==> src/rtl/imem_loader.sv <==
// imem_loader
//   Boot-time writer for the instruction memory. Accepts a framed byte stream
//   (0xA5, LEN_HI, LEN_LO, LEN*4 data bytes MSB first, optional CSUM), writes
//   big-endian 32-bit words to consecutive word addresses and holds the CPU in
//   reset until a complete image has been accepted.
//
//   Build option: IMEM_LOADER_CSUM_EN
//     defined   - a trailing CSUM byte (XOR of every byte after sync) is checked
//     undefined - no CSUM byte; the frame completes after the last data word
//
//   Ports
//     CLK, reset            clock, synchronous active-high reset
//     rx_data/valid/ready   byte stream handshake (transfer on valid & ready)
//     imem_we/addr/wdata    one-cycle instruction-memory write
//     cpu_resetn            active-low processor reset, released on done
//     done                  image loaded, sticky until reset
//     error                 frame rejected
//
//   state   | meaning
//   IDLE    | hunting for sync byte
//   LEN_HI  | expecting length high byte
//   LEN_LO  | expecting length low byte, range check
//   DATA    | assembling and writing words
//   CSUM    | expecting checksum byte (checksum build only)
//   DONE    | image loaded, stream closed
//   ERROR   | frame rejected, waiting for a new sync byte
module imem_loader #(
  parameter int ADDR_W = 8
) (
  input  logic              CLK,
  input  logic              reset,
  input  logic [7:0]        rx_data,
  input  logic              rx_valid,
  output logic              rx_ready,
  output logic              imem_we,
  output logic [ADDR_W-1:0] imem_addr,
  output logic [31:0]       imem_wdata,
  output logic              cpu_resetn,
  output logic              done,
  output logic              error
);

  localparam logic [7:0]  SYNC    = 8'hA5;
  localparam logic [16:0] MAX_LEN = 17'(2 ** ADDR_W);

  typedef enum logic [2:0] {
    S_IDLE, S_LEN_HI, S_LEN_LO, S_DATA, S_CSUM, S_DONE, S_ERROR
  } state_t;

  state_t              state_q, state_d;
  logic [7:0]          len_hi_q, len_hi_d;
  logic [15:0]         words_left_q, words_left_d;
  logic [1:0]          byte_cnt_q, byte_cnt_d;
  logic [23:0]         shift_q, shift_d;
  logic [ADDR_W-1:0]   waddr_q, waddr_d;
  logic                rx_ready_q, rx_ready_d;
  logic                imem_we_q, imem_we_d;
  logic [ADDR_W-1:0]   imem_addr_q, imem_addr_d;
  logic [31:0]         imem_wdata_q, imem_wdata_d;
  logic                done_q, done_d;
  logic                error_q, error_d;
`ifdef IMEM_LOADER_CSUM_EN
  logic [7:0]          csum_q, csum_d;
`endif

  logic        hs;
  logic [15:0] len;

  assign hs  = rx_valid & rx_ready_q;
  assign len = {len_hi_q, rx_data};

  always_comb begin
    state_d      = state_q;
    len_hi_d     = len_hi_q;
    words_left_d = words_left_q;
    byte_cnt_d   = byte_cnt_q;
    shift_d      = shift_q;
    waddr_d      = waddr_q;
    imem_we_d    = 1'b0;
    imem_addr_d  = imem_addr_q;
    imem_wdata_d = imem_wdata_q;
    done_d       = done_q;
`ifdef IMEM_LOADER_CSUM_EN
    csum_d       = csum_q;
`endif

    case (state_q)
      S_IDLE: begin
        if (hs && rx_data == SYNC) begin
          state_d = S_LEN_HI;
`ifdef IMEM_LOADER_CSUM_EN
          csum_d  = 8'h00;
`endif
        end
      end
      S_LEN_HI: begin
        if (hs) begin
          len_hi_d = rx_data;
          state_d  = S_LEN_LO;
`ifdef IMEM_LOADER_CSUM_EN
          csum_d   = csum_q ^ rx_data;
`endif
        end
      end
      S_LEN_LO: begin
        if (hs) begin
          words_left_d = len;
          byte_cnt_d   = 2'd0;
`ifdef IMEM_LOADER_CSUM_EN
          csum_d       = csum_q ^ rx_data;
`endif
          if ({1'b0, len} > MAX_LEN) begin
            state_d = S_ERROR;
          end else if (len == 16'd0) begin
`ifdef IMEM_LOADER_CSUM_EN
            state_d = S_CSUM;
`else
            state_d = S_DONE;
`endif
          end else begin
            state_d = S_DATA;
          end
        end
      end
      S_DATA: begin
        if (hs) begin
          shift_d    = {shift_q[15:0], rx_data};
          byte_cnt_d = byte_cnt_q + 2'd1;
`ifdef IMEM_LOADER_CSUM_EN
          csum_d     = csum_q ^ rx_data;
`endif
          if (byte_cnt_q == 2'd3) begin
            imem_we_d    = 1'b1;
            imem_addr_d  = waddr_q;
            imem_wdata_d = {shift_q, rx_data};
            waddr_d      = waddr_q + 1'b1;
            words_left_d = words_left_q - 16'd1;
            if (words_left_q == 16'd1) begin
`ifdef IMEM_LOADER_CSUM_EN
              state_d = S_CSUM;
`else
              state_d = S_DONE;
`endif
            end
          end
        end
      end
`ifdef IMEM_LOADER_CSUM_EN
      S_CSUM: begin
        if (hs) begin
          if (csum_q == rx_data) begin
            state_d = S_DONE;
            done_d  = 1'b1;
          end else begin
            state_d = S_ERROR;
          end
        end
      end
`endif
      S_DONE: begin
        // Without a checksum byte, done follows one cycle after the last write.
        done_d = 1'b1;
      end
      S_ERROR: begin
        if (hs && rx_data == SYNC) begin
          state_d = S_LEN_HI;
          waddr_d = '0;
`ifdef IMEM_LOADER_CSUM_EN
          csum_d  = 8'h00;
`endif
        end
      end
      default: state_d = S_IDLE;
    endcase

    rx_ready_d = (state_d != S_DONE);
    error_d    = (state_d == S_ERROR);
  end

  always_ff @(posedge CLK) begin
    if (reset) begin
      state_q      <= S_IDLE;
      len_hi_q     <= '0;
      words_left_q <= '0;
      byte_cnt_q   <= '0;
      shift_q      <= '0;
      waddr_q      <= '0;
      rx_ready_q   <= 1'b0;
      imem_we_q    <= 1'b0;
      imem_addr_q  <= '0;
      imem_wdata_q <= '0;
      done_q       <= 1'b0;
      error_q      <= 1'b0;
`ifdef IMEM_LOADER_CSUM_EN
      csum_q       <= '0;
`endif
    end else begin
      state_q      <= state_d;
      len_hi_q     <= len_hi_d;
      words_left_q <= words_left_d;
      byte_cnt_q   <= byte_cnt_d;
      shift_q      <= shift_d;
      waddr_q      <= waddr_d;
      rx_ready_q   <= rx_ready_d;
      imem_we_q    <= imem_we_d;
      imem_addr_q  <= imem_addr_d;
      imem_wdata_q <= imem_wdata_d;
      done_q       <= done_d;
      error_q      <= error_d;
`ifdef IMEM_LOADER_CSUM_EN
      csum_q       <= csum_d;
`endif
    end
  end

  assign rx_ready   = rx_ready_q;
  assign imem_we    = imem_we_q;
  assign imem_addr  = imem_addr_q;
  assign imem_wdata = imem_wdata_q;
  assign done       = done_q;
  assign cpu_resetn = done_q;  // the CPU is released exactly when the image is complete
  assign error      = error_q;

endmodule
==> config.mk <==
export PLATFORM = ihp-sg13g2
export DESIGN_NAME = imem_loader
export DESIGN_NICKNAME = d
export VERILOG_FILES = /design/src/rtl/imem_loader.sv
export SDC_FILE = /design/constraint.sdc
export NUM_CORES = 1
export LEC_CHECK = 0
export BUFFER_PORTS_ARGS = -buffer_cell sg13g2_buf_2
export CAP_MARGIN = 10
export CORE_MARGIN = 35
export CORE_UTILIZATION = 45
export CTS_BUF_LIST = sg13g2_buf_4 sg13g2_buf_8
export CTS_CLUSTER_DIAMETER = 200
export DETAILED_ROUTE_END_ITERATION = 8
export PLACE_DENSITY = 0.73
export SLEW_MARGIN = 20
export SYNTH_ARGS = -nofsm -noshare
export SYNTH_HDL_FRONTEND = slang
export SYNTH_SLANG_ARGS = --single-unit
==> constraint.sdc <==
create_clock -name CLK -period 1.7 [get_ports CLK]
set_input_delay 0.425 -clock CLK [delete_from_list [all_inputs] [get_ports CLK]]
set_output_delay 0.425 -clock CLK [all_outputs]
set_load 0.02 [all_outputs]
# Word-level counts from Yosys, hierarchy flattened
# Index checks and enable logic that the tools add are counted.
# word_totals
regBits,105
# op_classes
add_sub_neg,3
order_cmp,1
eq_ne,14
n_mux,21
bitwise_logic,3
reduce_logical,13
# ops
cell,count
two-way mux 16 bit,3
case mux 16 bit (2 select lines),1
two-way mux 3 bit,8
two-way mux 8 bit,3
equality test 16 x 1 -> 1 bit (second input constant),1
> comparator 16 x 9 -> 1 bit (second input constant),1
logical NOT 16 bit,1
case mux 8 bit (2 select lines),1
subtractor 16 x 1 -> 16 bit (second input constant),1
case mux 3 bit (5 select lines),1
equality test 3 bit (second input constant),3
adder 8 x 1 -> 8 bit (second input constant),1
equality test 8 bit (second input constant),1
inequality test 2 bit (second input constant),4
AND reduction 4 bit,2
equality test 3 x 2 -> 1 bit (second input constant),2
AND reduction 3 bit,2
two-way mux 2 bit,2
case mux 2 bit (2 select lines),1
AND reduction 2 bit,2
nonzero test 2 bit,2
equality test 3 x 1 -> 1 bit (second input constant),1
logical NOT 3 bit,1
inequality test 3 bit (second input constant),1
other kinds (8),9

# Depth between registers and ports, before layout
# Gate-level depths: netlist (run 1).
# logic_depth
word_depth,6
mapped_depth,8
ltp_nobuf,5

# Least setup slack after synthesis (run 1)
# No wires, ideal clock.
# synth_timing
kind,input -> register
start,input rx_data[3]
end,"register error_q, in the netlist error"
t_arrival_ns,1.182
setup_slack_ns,0.393
cell_stages,6
path_buffers,1
cell_sequence,or4_1 -> buf_4 -> o21ai_1 -> nand3_1 -> a221oi_1 -> nor3_1
# synth_between
elab_chain_cells,6
elab_cells_between_ends,10
# synth_lines
item,line_no,source
start: declaration,32,"input logic [7:0] rx_data,"
branches (longest 4 deep; another with > comparator 16 x 9 -> 1 bit),-,
case mux 3 bit (5 select lines) (*),87,case (state_q)
equality test 3 bit (*),177,error_d = (state_d == S_ERROR);
end signal: assignment,209,error_q <= error_d;
end: declaration,61,"logic error_q, error_d;"
# Every way passes the cells marked *.
# A chain may end at the register's enable or synchronous reset.

# Worst setup path after layout (run 1)
# layout_timing
start,register state_q[1]
end,"register imem_wdata_q[4], in the netlist imem_wdata[4]"
# layout_between
elab_chain_cells,2
# layout_lines
item,line_no,source
start: declaration,50,"state_t state_q, state_d;"
start signal: assignment,198,state_q <= state_d;
equality test 3 x 2 -> 1 bit,87,
AND reduction 3 bit (no source line),-,
end signal: assignment,207,imem_wdata_q <= imem_wdata_d;
end: declaration,59,"logic [31:0] imem_wdata_q, imem_wdata_d;"
# No other way between the ends.

==> results of run 1 <==
## cells in the mapped netlist, types with 5 or more instances
cell type  count  area share
and2_1        11       0.011
buf_2         20       0.019
inv_1          5      0.0029
or4_1          9       0.014
or2_1          6      0.0057
o21ai_1       24       0.023
nor2_1        35       0.027
or3_1          7      0.0094
nor4_1         5      0.0057
nand3_1        8      0.0077
nand2_1      146        0.11
buf_4         12       0.018
buf_1         16       0.012
dfrbpq_1     105        0.54
a221oi_1       5      0.0077
nand4_1        6      0.0069
nor3_1        13       0.012
a21oi_1       98       0.094
nand2b_1       9      0.0086
nor2b_1       14       0.013
## metrics by stage
stage          hold slack, ns  worst slack [ns]
3_3_place_gp            0.286             0.221
3_5_place_dp            0.288             0.144
2_1_floorplan           0.273             0.393
6_report                0.293             0.339
5_1_grt                 0.313             0.174
4_1_cts                 0.297             0.333
## flip-flops by register name, summed over array words and instances (netlist names)
signal        cells
cpu_resetn        1
waddr_q           8
state_q           3
imem_we           1
byte_cnt_q        2
shift_q          24
rx_ready          1
error             1
len_hi_q          8
imem_wdata       32
imem_addr         8
words_left_q     16
## cell type report
type                    count  share of cell area
clock buffers              17              0.0363
clock inverters             7             0.00344
inverters                   5             0.00246
multi-input cells         423               0.342
flip-flops and latches    105               0.465
tie cells                 105              0.0689
repair buffers            107              0.0822
## cells by family after synthesis
group / synth area share
buffers and inverters: 0.0576
xor gates and xnor gates: 0.00919
AOI/OAI and AO/OA: 0.132
DFF: 0.543
and+or+nand+nor: 0.258
other: 0.000766
## metal layers
layer / share of wire / GRT usage / routed length (um)
Metal2: 0.53 / 0.133 / 9680
Metal3: 0.45 / 0.0844 / 8100
Metal4: 0.022 / 0 / 408
Metal5: 0 / 0 / 0
## path summary, 6_finish.rpt
path	start	end	slack [ns]	depth (start not counted)
worst min-delay path	shift_q[17]	imem_wdata[25]	0.29	2
worst max-delay path	state_q[1]	imem_wdata[4]	0.34	6
worst max register to register	state_q[1]	imem_wdata[4]	0.34	6
worst min register to register	shift_q[17]	imem_wdata[25]	0.29	2
## power by group
group	internal, mW	switching [mW]	total (mW)
logic	0.0197	0.0715	0.0913
clock network	0.742	0.603	1.35
registers	3.34	0.000806	3.34
## worst max-delay path: stages, from the launching register on
cell,delay (ns)
dfrbpq_1,0.26
nand3b_1,0.28
nor2_1,0.11
buf_4,0.14
buf_1,0.20
nand2_1,0.15
a21oi_1,0.09
==> flow_summary.json, run 1 <==
{
  "placed_cell_area_sq_mm": 0.0106,
  "yosysUniqueCellTypes": 34,
  "final_common_cell": "nand2_1",
  "drv_fanout": 1,
  "tns_ns": 0,
  "firstDrtPassIters": 5,
  "antenna_found_initial": 0,
  "cts_root_buf": "buf_8",
  "drv_cap": 0,
  "vias_per_cell": 5.64,
  "drtIter0Drc": 197,
  "postCtsSetupBuffers": 0,
  "start_util": 0.467,
  "grt_use_total": 0.0530,
  "maxSlewHeadroom": 0.844,
  "syn_to_final_growth_pct": 16.7,
  "clk_latency_ns": 0.23,
  "diodes": 0,
  "post-route-min-period_ns": 1.36,
  "cp.arrival_ns": 1.46,
  "drc": 0,
  "num_rows": 37,
  "tap_cells": 0,
  "critPathCaptureType": "flop",
  "final_cell_mix": "nand2_1, dfrbpq_1, tiehi, a21oi_1, buf_2",
  "status": "finished with violations",
  "p_per_area_mw_per_mm2": 432,
  "min_path_type": "flop to flop",
  "period_share": 0.800,
  "place_congestion": 0.517,
  "synth.cell_area_sq_mm": 0.00948,
  "final_cells": 769,
  "cts_buffers": 17,
  "rsz0062_at_grt": "false",
  "ys_seq_area_frac": 0.543,
  "clk_path_buf_depth": 2,
  "hold_buffers": 0,
  "portBuffers": 55,
  "totalWireLength_mm": 18.2,
  "dp_cells": 745,
  "synth_cells": 584,
  "finalPower_mw": 4.78,
  "grt_pass1_vias": 4461,
  "fillers": 1126,
  "drive_above_1_share": 0.117,
  "failed_checks": "max-fanout violations",
  "multi_input_area_sq_mm": 0.00378,
  "final_util": 0.546,
  "tritoncts": "built",
  "dieHeight_um": 215,
  "worstPathMaxFanout": 8,
  "cts-resized-gates": 0,
  "grt-ovfl-total": 0,
  "yosysWarnings": 1,
  "place_hpwl_mm": 14.4,
  "ant_nets": 0,
  "ir_drop_v": 0.00675,
  "drv_slew": 0,
  "clock_sinks": 105,
  "htree_levels": 4,
  "grt_pass1_wl_mm": 28.6,
  "avgSynthCellArea_sq_um": 16.2,
  "cts.clk_slew.worst_paths_ns": 0.03,
  "final_hold_viol_count": 0,
  "layout.nets": 775,
  "fp.dieArea_sq_mm": 0.0463,
  "setup.worst_path.class": "flop to flop",
  "die_width_um": 215,
  "seq_area_sq_mm": 0.00514,
  "skew_ns": 0.00330,
  "num_vias": 4339,
  "synthFlopType": "dfrbpq_1",
  "required_ns": 1.80,
  "ys_ff_latch": 105,
  "tightestPinTransition_ns": 0.390,
  "startpoint_type": "flop",
  "fmax_mhz": 735,
  "leakage_nw": 624,
  "ios": 56,
  "stdcell_area_sq_mm": 0.0111,
  "setup_viol": 0,
  "wl_per_cell_um": 23.7,
  "core_sq_mm": 0.0203,
  "grt_start_max_net_pins": 17
}
No activity file was read; power rests on OpenSTA's default activity.
==> run 2, diff against run 1 <==
--- a/config.mk
+++ b/config.mk
@@ -5,6 +5,7 @@
 export SDC_FILE = /design/constraint.sdc
 export NUM_CORES = 1
 export LEC_CHECK = 0
+export ABC_AREA = 1
 export BUFFER_PORTS_ARGS = -buffer_cell sg13g2_buf_2
 export CAP_MARGIN = 10
 export CORE_MARGIN = 35
==> constraint.sdc (replaced) <==
create_clock -name CLK -period 1.4 [get_ports CLK]
set_input_delay 0.35 -clock CLK [delete_from_list [all_inputs] [get_ports CLK]]
set_output_delay 0.35 -clock CLK [all_outputs]
set_load 0.02 [all_outputs]
==> run 2 against run 1 <==
  * Cell count up 4.4%
  * Critical endpoint is now imem_wdata[6]
  * Critical path type unchanged
  * Count of clock-buffer cells in the layout unchanged
  * Setup slack worse by 0.19 ns
  * Global-route usage down 0.16 points
  * Critical path depth up 5
  * Core utilization up 2.9 points
  * The run still ends with max-fanout violations unresolved
  * Sequential cell count unchanged
  * Non-clock buffer count up 14
  * Synthesized cell count unchanged
==> flow_summary.json, run 2 <==
{
  "startpoint_type": "flop",
  "postCtsSetupBuffers": 0,
  "hold_buffers": 0,
  "syn_to_final_growth_pct": 22.2,
  "yosysWarnings": 1,
  "vias_per_cell": 5.32,
  "post-route-min-period_ns": 1.25,
  "ys_top_cells_by_area": "dfrbpq_1, a21oi_1, o21ai_1",
  "grt_use_total": 0.0515,
  "wl_metal2_mm": 9.17,
  "period_share": 0.891,
  "num_rows": 36,
  "synthSimpleGateAreaFrac": 0.158,
  "rsz0062_at_grt": "false",
  "firstDrtPassIters": 4,
  "critical-path-max-stage-delay_ns": 0.19,
  "ys_seq_area_frac": 0.568,
  "ys_ff_latch": 105,
  "drv_cap": 0,
  "drv_fanout": 1,
  "synth.area.mux_share": 0,
  "ios": 56,
  "diodes": 0,
  "p_sw_frac": 0.141,
  "grt_pass1_vias": 4363,
  "start_util": 0.470,
  "cts.clk_slew.worst_paths_ns": 0.04,
  "cts_buffers": 17,
  "drv_slew": 0,
  "ir_drop_v": 0.0116,
  "drive_above_1_share": 0.133,
  "maxSlewHeadroom": 0.897,
  "synth.most_common_cell": "dfrbpq_1",
  "min_path_type": "flop to flop",
  "critPathCaptureType": "flop",
  "synth_commonest_cells": "dfrbpq_1, a21oi_1, o21ai_1",
  "tightestPinTransition_ns": 0.258,
  "wl_metal4_um": 381,
  "failed_checks": "max-fanout violations",
  "required_ns": 1.50,
  "clk_path_buf_depth": 2,
  "hp-start": "waddr_q[5]",
  "reg2reg_from": "state_q[1]",
  "fp.dieArea_sq_mm": 0.0449,
  "num_vias": 4274,
  "drc": 0,
  "place_congestion": 0.520,
  "crit_buf_inv": 5,
  "synth.largest_area_cell": "dfrbpq_1",
  "synth-xor-area-share": 0,
  "slowest_stage": "dfrbpq_1",
  "tns_ns": 0,
  "p_clk_frac": 0.278,
  "pwr-share-comb": 0.024,
  "fmax_mhz": 802,
  "p_per_area_mw_per_mm2": 525,
  "synth_comb_area_leader": "compound AO/OA/AOI/OAI gates",
  "leakage_nw": 563,
  "clk_latency_ns": 0.23,
  "antenna_found_initial": 0,
  "final_cells": 803,
  "final_hold_viol_count": 0,
  "cts-resized-gates": 0,
  "largest_register_ffs": 32,
  "tritoncts": "built",
  "yosysUniqueCellTypes": 24,
  "sequentialPowerShare": 0.698,
  "worstPathMaxFanout": 8,
  "crit_family": "buffers and inverters",
  "drtIter0Drc": 219,
  "path_cells": "inv_2 -> nor2_2 -> nand2_2 -> inv_4 -> nand2_2 -> nor2_1 -> buf_8 -> buf_8 -> buf_1 -> o21ai_1 -> a21oi_1",
  "route.metal3.wl_mm": 7.64,
  "final_cell_mix": "dfrbpq_1, tiehi, a21oi_1, o21ai_1, inv_1",
  "setup.worst_path.class": "flop to flop",
  "p_int_mw": 4.99,
  "layout.nets": 809,
  "cts_root_buf": "buf_8",
  "crit_start": "state_q[1]",
  "skew_ns": 0.00478,
  "grt-ovfl-total": 0,
  "cp.arrival_ns": 1.35,
  "synth_top_area_share": 0.568,
  "p_sw_uw": 819,
  "final_util": 0.575,
  "grt_start_max_net_pins": 17,
  "synth_compound_area_frac": 0.191,
  "synth.cell_area_sq_mm": 0.00906,
  "place_hpwl_mm": 13.8,
  "dieHeight_um": 212,
  "htree_levels": 4,
  "wl_per_cell_um": 21.4,
  "dp_cells": 779,
  "status": "finished with violations",
  "tap_cells": 0,
  "synth_cells": 584,
  "portBuffers": 55,
  "die_width_um": 212,
  "clock_sinks": 105,
  "setup_viol": 0,
  "core_sq_mm": 0.0193,
  "ant_nets": 0,
  "grt_pass1_wl_mm": 27.4,
  "synthFlopType": "dfrbpq_1",
  "totalWireLength_mm": 17.2,
  "avgSynthCellArea_sq_um": 15.5
}
[run 2: cell count changes in the layout (fill, tap and decap cells not counted), moves of 6 or more]
cell and delta:
inv_1 +71, or3_1 -7, buf_8 +6, nand2_2 +7, nand3_1 +16, or2_1 -6, or4_1 -9, nor2_1 +6
buf_1 +6, nand2_1 -70, and2_1 -10, o21ai_1 +65, nor2b_1 -10
[run 2: kinds of logic (layout without fill, tap and decap cells)]
group                  after synthesis  count (layout)
DFF                                105             105
other                                1             105
and+or+nand+nor                    177             177
buffers and inverters              111             226
AOI/OAI and AO/OA                  190             190
[run 2: cell type report]
cell class / count / area (sq um)
fill: 1062 / 8200
clock buffer: 17 / 401
tie: 105 / 762
multi-input combinational: 367 / 3170
timing repair buffer: 121 / 1100
clock inverter: 7 / 38.1
inverter: 81 / 457
sequential: 105 / 5140
[run 2: path summary, 6_finish.rpt]
| kind | slack, ns | endpoint | depth (start not counted) |
|---|---|---|---|
| max | 0.15 | imem_wdata[6] | 11 |
| min | 0.29 | waddr_q[5] | 2 |
| max reg2reg | 0.15 | imem_wdata[6] | 11 |
| min reg2reg | 0.29 | waddr_q[5] | 2 |
[run 2: per-layer routing]
layer   vias up  global-route usage  share of wire
Metal5        -                   0              0
Metal3       71              0.0820           0.44
Metal2     1875               0.129           0.53
Metal4        0                   0          0.022
Metal1     2328                   -              -
[run 2: tightest hold or removal path, cell delays in order, from the launching register on]
cell and delay [ns]:
dfrbpq_1 0.18, a21oi_1 0.05, nor2_1 0.04
[run 2: stage by stage]
stage	hold slack [ns]	area [sq um]	setup WS (ns)	power, mW
6_report	0.290	11100	0.152	5.81
5_1_grt	0.313	11100	0.0387	5.96
2_1_floorplan	0.266	9820	0.267	4.18
4_1_cts	0.291	11100	0.156	5.84
3_5_place_dp	0.282	10600	0.00658	4.23
3_3_place_gp	0.277	10600	0.0673	4.23
[run 2: power by group through the flow]
| stage | sequential (mW) | combinational (mW) | clock, mW |
|---|---|---|---|
| floorplan | 4.10 | 0.0775 | 0 |
| global placement | 4.10 | 0.130 | 0 |
| detailed placement | 4.10 | 0.131 | 0 |
| CTS | 4.06 | 0.132 | 1.66 |
| global route | 4.05 | 0.155 | 1.76 |
| finish | 4.06 | 0.137 | 1.62 |
==> run 3, diff against run 2 <==
==> constraint.sdc (replaced) <==
create_clock -name CLK -period 1.45 [get_ports CLK]
set_input_delay 0.3625 -clock CLK [delete_from_list [all_inputs] [get_ports CLK]]
set_output_delay 0.3625 -clock CLK [all_outputs]
set_load 0.02 [all_outputs]
==> run 3 against run 2 <==
  * Final area shrank 0.57%
  * The run still ends with max-fanout violations unresolved
  * Largest power group unchanged
  * Largest cell class unchanged
  * Register-to-register slack hardly changed
  * Non-clock buffer count fell by 5
  * Clock skew barely moved
  * Total power down 3.7%
  * Die area stayed put
  * Clock power decreased by 4%
  * Core utilization is 0.33 points lower
==> flow_summary.json, run 3 (synthesized netlist as in run 2, its figures left out) <==
{
  "drv_fanout": 1,
  "drtIter0Drc": 289,
  "grt_pass1_wl_mm": 27.2,
  "critical-path-max-stage-delay_ns": 0.23,
  "syn_to_final_growth_pct": 21.5,
  "largest_register_ffs": 32,
  "post-route-min-period_ns": 1.29,
  "cp.arrival_ns": 1.40,
  "grt.busiest_layer": "Metal2",
  "grt_pass1_vias": 4346,
  "failed_checks": "max-fanout violations",
  "ios": 56,
  "fin_ws_ns": 0.160,
  "status": "finished with violations",
  "drv_slew": 0,
  "use_metal3": 0.0845,
  "path_common_cell": "nand2_2",
  "ir_drop_v": 0.0109,
  "final_cells": 798,
  "antenna_found_initial": 0,
  "drc": 0,
  "p_per_area_mw_per_mm2": 508,
  "cts-resized-gates": 0,
  "num_rows": 36,
  "dieHeight_um": 212,
  "core_sq_mm": 0.0193,
  "fp.dieArea_sq_mm": 0.0449,
  "clock_sinks": 105,
  "dp_cells": 774,
  "worstPathMaxFanout": 8,
  "tap_cells": 0,
  "tightestPinTransition_ns": 0.291,
  "vias_per_cell": 5.42,
  "cts_root_buf": "buf_8",
  "clk_path_buf_depth": 2,
  "cts_buffers": 17,
  "critPathCaptureType": "flop",
  "htree_levels": 4,
  "drv_cap": 0,
  "min_path_type": "flop to flop",
  "postCtsSetupBuffers": 0,
  "metal2_usage": 0.125,
  "grt_start_max_net_pins": 17,
  "drive_above_1_share": 0.129,
  "fmax_mhz": 775,
  "slowest_stage": "dfrbpq_1",
  "stdcell_area_sq_mm": 0.0110,
  "start_util": 0.470,
  "leakage_nw": 567,
  "required_ns": 1.56,
  "path_cells": "nor2_2 -> nand2_2 -> inv_4 -> nand2_2 -> nor2_1 -> buf_8 -> buf_1 -> inv_2 -> nand2_2 -> a21oi_1 -> nor2_1",
  "period_share": 0.889,
  "totalWireLength_mm": 17.0,
  "rsz0062_at_grt": "false",
  "firstDrtPassIters": 4,
  "skew_ns": 0.00439,
  "place_ws_ns": 0.0251,
  "crit_buf_inv": 4,
  "clk_latency_ns": 0.23,
  "hold_buffers": 0,
  "maxSlewHeadroom": 0.884,
  "wl_per_cell_um": 21.2,
  "placed_cell_area_sq_mm": 0.0106,
  "place_hpwl_mm": 13.8,
  "num_vias": 4328,
  "place_congestion": 0.519,
  "final_hold_viol_count": 0,
  "tritoncts": "built",
  "cts.clk_slew.worst_paths_ns": 0.03,
  "metal4_usage": 0.0000958,
  "diodes": 0,
  "startpoint_type": "flop",
  "layout.nets": 804,
  "grt-ovfl-total": 0,
  "portBuffers": 55,
  "die_width_um": 212,
  "final_cell_mix": "dfrbpq_1, tiehi, a21oi_1, o21ai_1, inv_1",
  "ant_nets": 0,
  "setup_viol": 0,
  "setup.worst_path.class": "flop to flop",
  "crit_family": "simple AND/OR/NAND/NOR gates",
  "grt_use_total": 0.0514,
  "tns_ns": 0
}
[run 3: cell count changes in the layout (fill, tap and decap cells not counted), sizes merged]
cell / before / now
buf: 138 / 133
[run 3: cell type report]
class | instances | area [sq um]
timing repair buffer | 116 | 1040
sequential | 105 | 5140
clock buffer | 17 | 401
multi-input combinational | 367 | 3170
fill | 1058 | 8260
tie | 105 | 762
inverter | 81 | 457
clock inverter | 7 | 38.1
[run 3: worst reg2reg max path, stage by stage (launching register included)]
cell	delay, ns
dfrbpq_1	0.23
nor2_2	0.10
nand2_2	0.13
inv_4	0.05
nand2_2	0.05
nor2_1	0.09
buf_8	0.11
buf_1	0.11
inv_2	0.06
nand2_2	0.08
a21oi_1	0.08
nor2_1	0.07
[run 3: worst paths after layout]
kind	start	cells past startpoint	slack, ns	to
hold reg to reg	shift_q[22]	2	0.29	shift_q[22]
setup reg to reg	state_q[2]	11	0.16	waddr_q[5]
hold / removal	shift_q[22]	2	0.29	shift_q[22]
setup / recovery	state_q[2]	11	0.16	waddr_q[5]
[run 3: stage by stage]
step,hold WS [ns],total power [mW],util
global route,0.285,5.76,0.571
finish,0.289,5.60,0.571
global placement,0.276,4.08,0.549
CTS,0.285,5.63,0.571
floorplan,0.266,4.03,-
detailed placement,0.285,4.08,0.549
[run 3: metal layers]
metal / vias to the layer above / wire [um] / share of wire
Metal4: 0 / 423 / 0.025
Metal2: 1897 / 8800 / 0.52
Metal3: 104 / 7730 / 0.46
Metal1: 2327 / - / -
Metal5: - / 0 / 0
[run 3: report_power, final]
| part | internal [mW] | switching [mW] |
|---|---|---|
| Clock | 0.869 | 0.679 |
| Sequential | 3.92 | 0.000653 |
| Combinational | 0.0320 | 0.0974 |
| Total | 4.82 | 0.777 |
